File: src/rtl/pipereg_em_param.sv
// Execute-to-Memory pipeline register, DEPTH cascaded stages, with stall/flush,
// in-flight result forwarding lookup and a saturating bubble counter.
module pipereg_em_param #(
  parameter int XLEN    = 32,
  parameter int RADDR_W = 5,
  parameter int DEPTH   = 1,
  parameter int CNT_W   = 16
) (
  input  logic               clk,
  input  logic               rst_n,
  input  logic               stallE,
  input  logic               flushE,
  input  logic               validE,
  input  logic               regwriteE,
  input  logic               memtoregE,
  input  logic               memwriteE,
  input  logic [XLEN-1:0]    aluoutE,
  input  logic [XLEN-1:0]    writedataE,
  input  logic [RADDR_W-1:0] writeregE,
  output logic               validM,
  output logic               regwriteM,
  output logic               memtoregM,
  output logic               memwriteM,
  output logic [XLEN-1:0]    aluoutM,
  output logic [XLEN-1:0]    writedataM,
  output logic [RADDR_W-1:0] writeregM,
  input  logic [RADDR_W-1:0] fwdqry,
  output logic               fwdhit,
  output logic [XLEN-1:0]    fwddata,
  output logic [CNT_W-1:0]   bubblecnt
);

  if (DEPTH < 1 || DEPTH > 4) begin : g_bad_depth
    $fatal(1, "pipereg_em_param: DEPTH must be in 1..4");
  end

  function automatic logic [CNT_W-1:0] sat_inc(input logic [CNT_W-1:0] v);
    return (v == {CNT_W{1'b1}}) ? v : v + CNT_W'(1);
  endfunction

  // Index 0 is stage 1 (youngest), index DEPTH-1 drives the M outputs.
  logic               vld_q [DEPTH];
  logic               rw_q  [DEPTH];
  logic               mr_q  [DEPTH];
  logic               mw_q  [DEPTH];
  logic [XLEN-1:0]    alu_q [DEPTH];
  logic [XLEN-1:0]    wd_q  [DEPTH];
  logic [RADDR_W-1:0] wr_q  [DEPTH];
  logic [CNT_W-1:0]   cnt_q;

  logic               vld_d, rw_d, mr_d, mw_d;
  logic [XLEN-1:0]    alu_d, wd_d;
  logic [RADDR_W-1:0] wr_d;
  logic [CNT_W-1:0]   cnt_d;

  // Stage-1 next state: flush beats stall; control is masked by validE.
  always_comb begin
    vld_d = vld_q[0];
    rw_d  = rw_q[0];
    mr_d  = mr_q[0];
    mw_d  = mw_q[0];
    alu_d = alu_q[0];
    wd_d  = wd_q[0];
    wr_d  = wr_q[0];
    if (flushE) begin
      vld_d = 1'b0;
      rw_d  = 1'b0;
      mr_d  = 1'b0;
      mw_d  = 1'b0;
      alu_d = '0;
      wd_d  = '0;
      wr_d  = '0;
    end else if (!stallE) begin
      vld_d = validE;
      rw_d  = regwriteE & validE;
      mr_d  = memtoregE & validE;
      mw_d  = memwriteE & validE;
      alu_d = aluoutE;
      wd_d  = writedataE;
      wr_d  = writeregE;
    end
    cnt_d = flushE ? sat_inc(cnt_q) : cnt_q;
  end

  always_ff @(posedge clk or negedge rst_n) begin
    if (!rst_n) begin
      for (int k = 0; k < DEPTH; k++) begin
        vld_q[k] <= 1'b0;
        rw_q[k]  <= 1'b0;
        mr_q[k]  <= 1'b0;
        mw_q[k]  <= 1'b0;
        alu_q[k] <= '0;
        wd_q[k]  <= '0;
        wr_q[k]  <= '0;
      end
      cnt_q <= '0;
    end else begin
      vld_q[0] <= vld_d;
      rw_q[0]  <= rw_d;
      mr_q[0]  <= mr_d;
      mw_q[0]  <= mw_d;
      alu_q[0] <= alu_d;
      wd_q[0]  <= wd_d;
      wr_q[0]  <= wr_d;
      for (int k = 1; k < DEPTH; k++) begin
        if (!stallE) begin
          vld_q[k] <= vld_q[k-1];
          rw_q[k]  <= rw_q[k-1];
          mr_q[k]  <= mr_q[k-1];
          mw_q[k]  <= mw_q[k-1];
          alu_q[k] <= alu_q[k-1];
          wd_q[k]  <= wd_q[k-1];
          wr_q[k]  <= wr_q[k-1];
        end
      end
      cnt_q <= cnt_d;
    end
  end

  assign validM     = vld_q[DEPTH-1];
  assign regwriteM  = rw_q[DEPTH-1];
  assign memtoregM  = mr_q[DEPTH-1];
  assign memwriteM  = mw_q[DEPTH-1];
  assign aluoutM    = alu_q[DEPTH-1];
  assign writedataM = wd_q[DEPTH-1];
  assign writeregM  = wr_q[DEPTH-1];
  assign bubblecnt  = cnt_q;

  // Scan oldest to youngest so the youngest matching stage wins; loads are skipped.
  always_comb begin
    fwdhit  = 1'b0;
    fwddata = '0;
    for (int k = DEPTH - 1; k >= 0; k--) begin
      if (vld_q[k] && rw_q[k] && !mr_q[k] && (wr_q[k] == fwdqry) && (fwdqry != '0)) begin
        fwdhit  = 1'b1;
        fwddata = alu_q[k];
      end
    end
  end

endmodule

File: config.mk
export PLATFORM = asap7
export DESIGN_NAME = pipereg_em_param
export DESIGN_NICKNAME = d
export VERILOG_FILES = /design/src/rtl/pipereg_em_param.sv
export SDC_FILE = /design/constraint.sdc
export NUM_CORES = 1
export LEC_CHECK = 0
export BUFFER_PORTS_ARGS = -buffer_cell BUFx3_ASAP7_75t_R
export CELL_PAD_IN_SITES_DETAIL_PLACEMENT = 1
export CELL_PAD_IN_SITES_GLOBAL_PLACEMENT = 2
export CORE_MARGIN = 1
export CORE_UTILIZATION = 34
export CORNER = BC
export CTS_BUF_LIST = BUFx8_ASAP7_75t_R
export DETAILED_ROUTE_END_ITERATION = 6
export PLACE_DENSITY_LB_ADDON = 0.1
export SYNTH_ARGS = -nofsm -noshare
export SYNTH_HDL_FRONTEND = slang
export SYNTH_SLANG_ARGS = --single-unit
File: constraint.sdc
# times in ps, capacitances in fF
create_clock -name clk -period 325 [get_ports clk]
set_clock_uncertainty 15 [all_clocks]
set_input_delay 16.25 -clock clk [delete_from_list [all_inputs] [get_ports clk]]
set_output_delay 16.25 -clock clk [all_outputs]
set_load 2 [all_outputs]
==> flow_metrics.py <==
metrics = {
    "setup_path": {
        "worstPathArrival_ps": 252,
        "path_max_fanout": 33,
        "r2r.worst_path.cells": 4,
        "slowest_delay_ps": 44,
        "r2r_start": "bubblecnt[1]$_DFFE_PN0P_",
        "cp-end-kind": "output port",
        "cp.required_ps": 294,
        "endpoint": "fwddata[1]",
        "timing.rr.end": "bubblecnt[13]$_DFFE_PN0P_",
        "cp-startpoint": "writeregM[3]$_DFFE_PN0P_",
        "path_class": "flip-flop to output port",
        "crit_top_cell": "BUFx3",
        "startpoint_type": "flip-flop",
        "rrSetupSlack_ps": 99,
        "crit_chain": "XNOR2x2 > OR4x1 > OR3x1 > BUFx3 > NOR2x1 > BUFx3",
        "slowest_stage": "DFFASRHQNx1",
    },
    "drt": {
        "via_count": 5906,
        "wire_per_inst_um": 1.77,
        "antenna_left": 0,
        "drc": 0,
        "detail_route.first_pass.iterations": 3,
        "routed_wl_um": 1860,
        "drtIter0Drc": 73,
        "via_per_inst": 5.60,
    },
    "flow_run": {
        "maxCapViolCount": 0,
    },
    "cells_and_area": {
        "utilization": 0.528,
        "drive_gt1_frac": 0.564,
        "multi_input_area_um2": 28.1,
        "nFillCells": 1544,
        "ff_latch_area_um2": 33.7,
        "syn_to_final_growth_pct": 53.5,
        "antennaDiodeCount": 0,
        "fin_nets": 1028,
        "layout.cells.non_filler": 1054,
    },
    "power": {
        "p_leak_nw": 57.0,
        "peakVddDrop_uv": 3590,
        "power_density_nw_per_um2": 9630,
    },
    "sta": {
        "fin_ws_ps": 42.2,
        "slew_viol_final": 0,
        "fmax_ghz": 3.54,
        "max_slew_margin": 0.574,
        "setup_viol": 0,
        "hold_viol_final": 0,
        "grt_setup_unrepaired": "false",
        "worstMarginPinSlew_ps": 136,
        "min_period_ps": 283,
        "setup-tns-final_ps": 0,
        "fin_crit_sh": 0.870,
    },
    "clock_tree": {
        "numClockSinks": 89,
        "cts_buffers": 9,
        "ctsResizeCount": 0,
        "cts_tree": "done",
        "root_buffer": "BUFx8",
        "cts.clk_slew.worst_paths_ps": 14,
        "clock_path_buffers": 2,
        "insertion_delay_ps": 42,
        "h-tree-depth": 3,
    },
    "synthesis": {
        "yosysSeqAreaShare": 0.496,
        "postSynthAreaPerCell_um2": 0.132,
        "ys_ff_latch": 89,
        "synthSimpleGateAreaFrac": 0.272,
        "synth_comb_area_leader": "simple AND/OR/NAND/NOR gates",
        "synthDistinctLibCells": 23,
        "synth_cells": 514,
        "synth.area.top_cells": "DFFASRHQNx1 50%, AND2x2 19%, AO21x1 9.0%",
        "synth_top_cell_by_area": "DFFASRHQNx1",
        "synth_compound_area_frac": 0.114,
        "synth.top_cell.area_share": 0.496,
        "syn_area_um2": 68.1,
        "synth_adder_area_share": 0,
        "synth_xor_area_frac": 0.0261,
        "ys_warn_count": 1,
    },
    "min_path": {
        "hold_path.class": "primary input to asynchronous set/reset pin",
    },
    "global_route": {
        "grt_pass1_vias": 6230,
        "grt_overflow": 0,
        "grt_pass1_wl_um": 2990,
        "track_usage": 0.0883,
        "grt_max_degree": 90,
    },
    "placement": {
        "port_buffers": 203,
        "post-dp-hpwl_um": 1260,
        "dp.cells": 884,
        "place.gp.congestion": 0.539,
        "place_ws_ps": 93.8,
    },
    "die": {
        "dieArea_um2": 261,
        "io_pins": 204,
        "std_cell_rows": 52,
        "die_x_um": 16.1,
        "initial_core_util": 0.344,
        "chipHeight_um": 16.1,
        "core_area_um2": 198,
    },
    "run_status": {
        "outcome": "complete, no violations",
    },
}
through the flow:
| step | hold slack (ps) | instance area [um2] | power [W] |
|---|---|---|---|
| 6_report | 0.629 | 104 | 0.00101 |
| 5_1_grt | 1.66 | 104 | 0.00104 |
| 4_1_cts | 0.581 | 104 | 0.00101 |
| 3_5_place_dp | 23.3 | 91.0 | 0.000698 |
| 3_3_place_gp | 22.3 | 91.0 | 0.000695 |
| 2_1_floorplan | -15.7 | 71.9 | 0.000575 |
report_power, final:
group,total (W),switching (W),internal (W)
Clock,0.000272,0.000141,0.000131
Sequential,0.000389,0.0000432,0.000346
Combinational,0.000344,0.000144,0.000200
worst min-delay path by stage:
stage | depth (start not counted) | startpoint | slack (ps) | endpoint
global placement | 3 | flushE | 22 | bubblecnt[2]$_DFFE_PN0P_
floorplan | 0 | rst_n | -16 | aluoutM[0]$_DFFE_PN0P_
global route | 4 | flushE | 2 | bubblecnt[9]$_DFFE_PN0P_
CTS | 4 | flushE | 0.6 | bubblecnt[9]$_DFFE_PN0P_
finish | 4 | rst_n | 0.6 | bubblecnt[7]$_DFFE_PN0P_
detailed placement | 3 | flushE | 23 | bubblecnt[2]$_DFFE_PN0P_
critical path, delay by kind of cell (launching register included):
family / cells / cell delay, ps
xor+xnor: 1 / 27
buf+inv: 2 / 49
flops: 1 / 44
simple gates: 3 / 63
final cells by class:
cell class / count / share of cell area
inverter: 93 / 0.0391
tap: 104 / 0.0290
timing repair buffer: 362 / 0.284
clock inverter: 6 / 0.00321
clock buffer: 9 / 0.0151
sequential: 89 / 0.323
multi-input combinational: 302 / 0.269
tie: 89 / 0.0373
registers in the layout, summed over array words and instances, names as in the netlist:
name / count
aluoutM: 32
bubblecnt: 16
memtoregM: 1
memwriteM: 1
regwriteM: 1
validM: 1
writedataM: 32
writeregM: 5
per-layer routing:
metal  vias up  global-route usage  routed length, um
M5           0              0.0343                103
M4         115              0.0245                132
M2        3158               0.188                716
M6           0                   0                  0
M7           -                   0                  0
M3         309               0.184                910
M1        2324                   -                  -
Yosys cell counts:
master and instances:
OR4x1 9, AND5x1 1, AOI21x1 4, OA21x2 4, OR5x1 3, AND4x1 1, BUFx2 28, NAND2x1 2
BUFx3 1, TIEHIx1 1, XNOR2x2 10, AND3x1 3, OA211x2 1, NOR3x1 2, DFFASRHQNx1 89, AND2x2 145
OR3x1 3, AO21x1 70, OAI22x1 1, AO22x1 4, NOR2x1 38, INVx1 93, XNOR2x1 1
logic make-up after synthesis:
group                  after synthesis
AND/OR/NAND/NOR                    207
buffers and inverters              122
other                                1
XOR/XNOR                            11
AO/OA/AOI/OAI                       84
flip-flops                          89
cell usage in the layout (no fill, tap or decap), drive strengths merged:
cell	n
AND2	145
AND3	3
AND4	1
AND5	1
AO21	70
AO22	4
AOI21	4
BUF	371
DFFASRHQN	89
INV	99
NAND2	2
NOR2	38
NOR3	2
OA21	4
OA211	1
OAI22	1
OR3	3
OR4	9
OR5	3
TIEHI	89
XNOR2	11
timing repair:
item / CTS / global route
hold buffers: 151 / 3
hold endpoints to repair: 81 / 21
setup buffers: 0 / 0
Note: power is estimated with default switching activity, not from simulation.
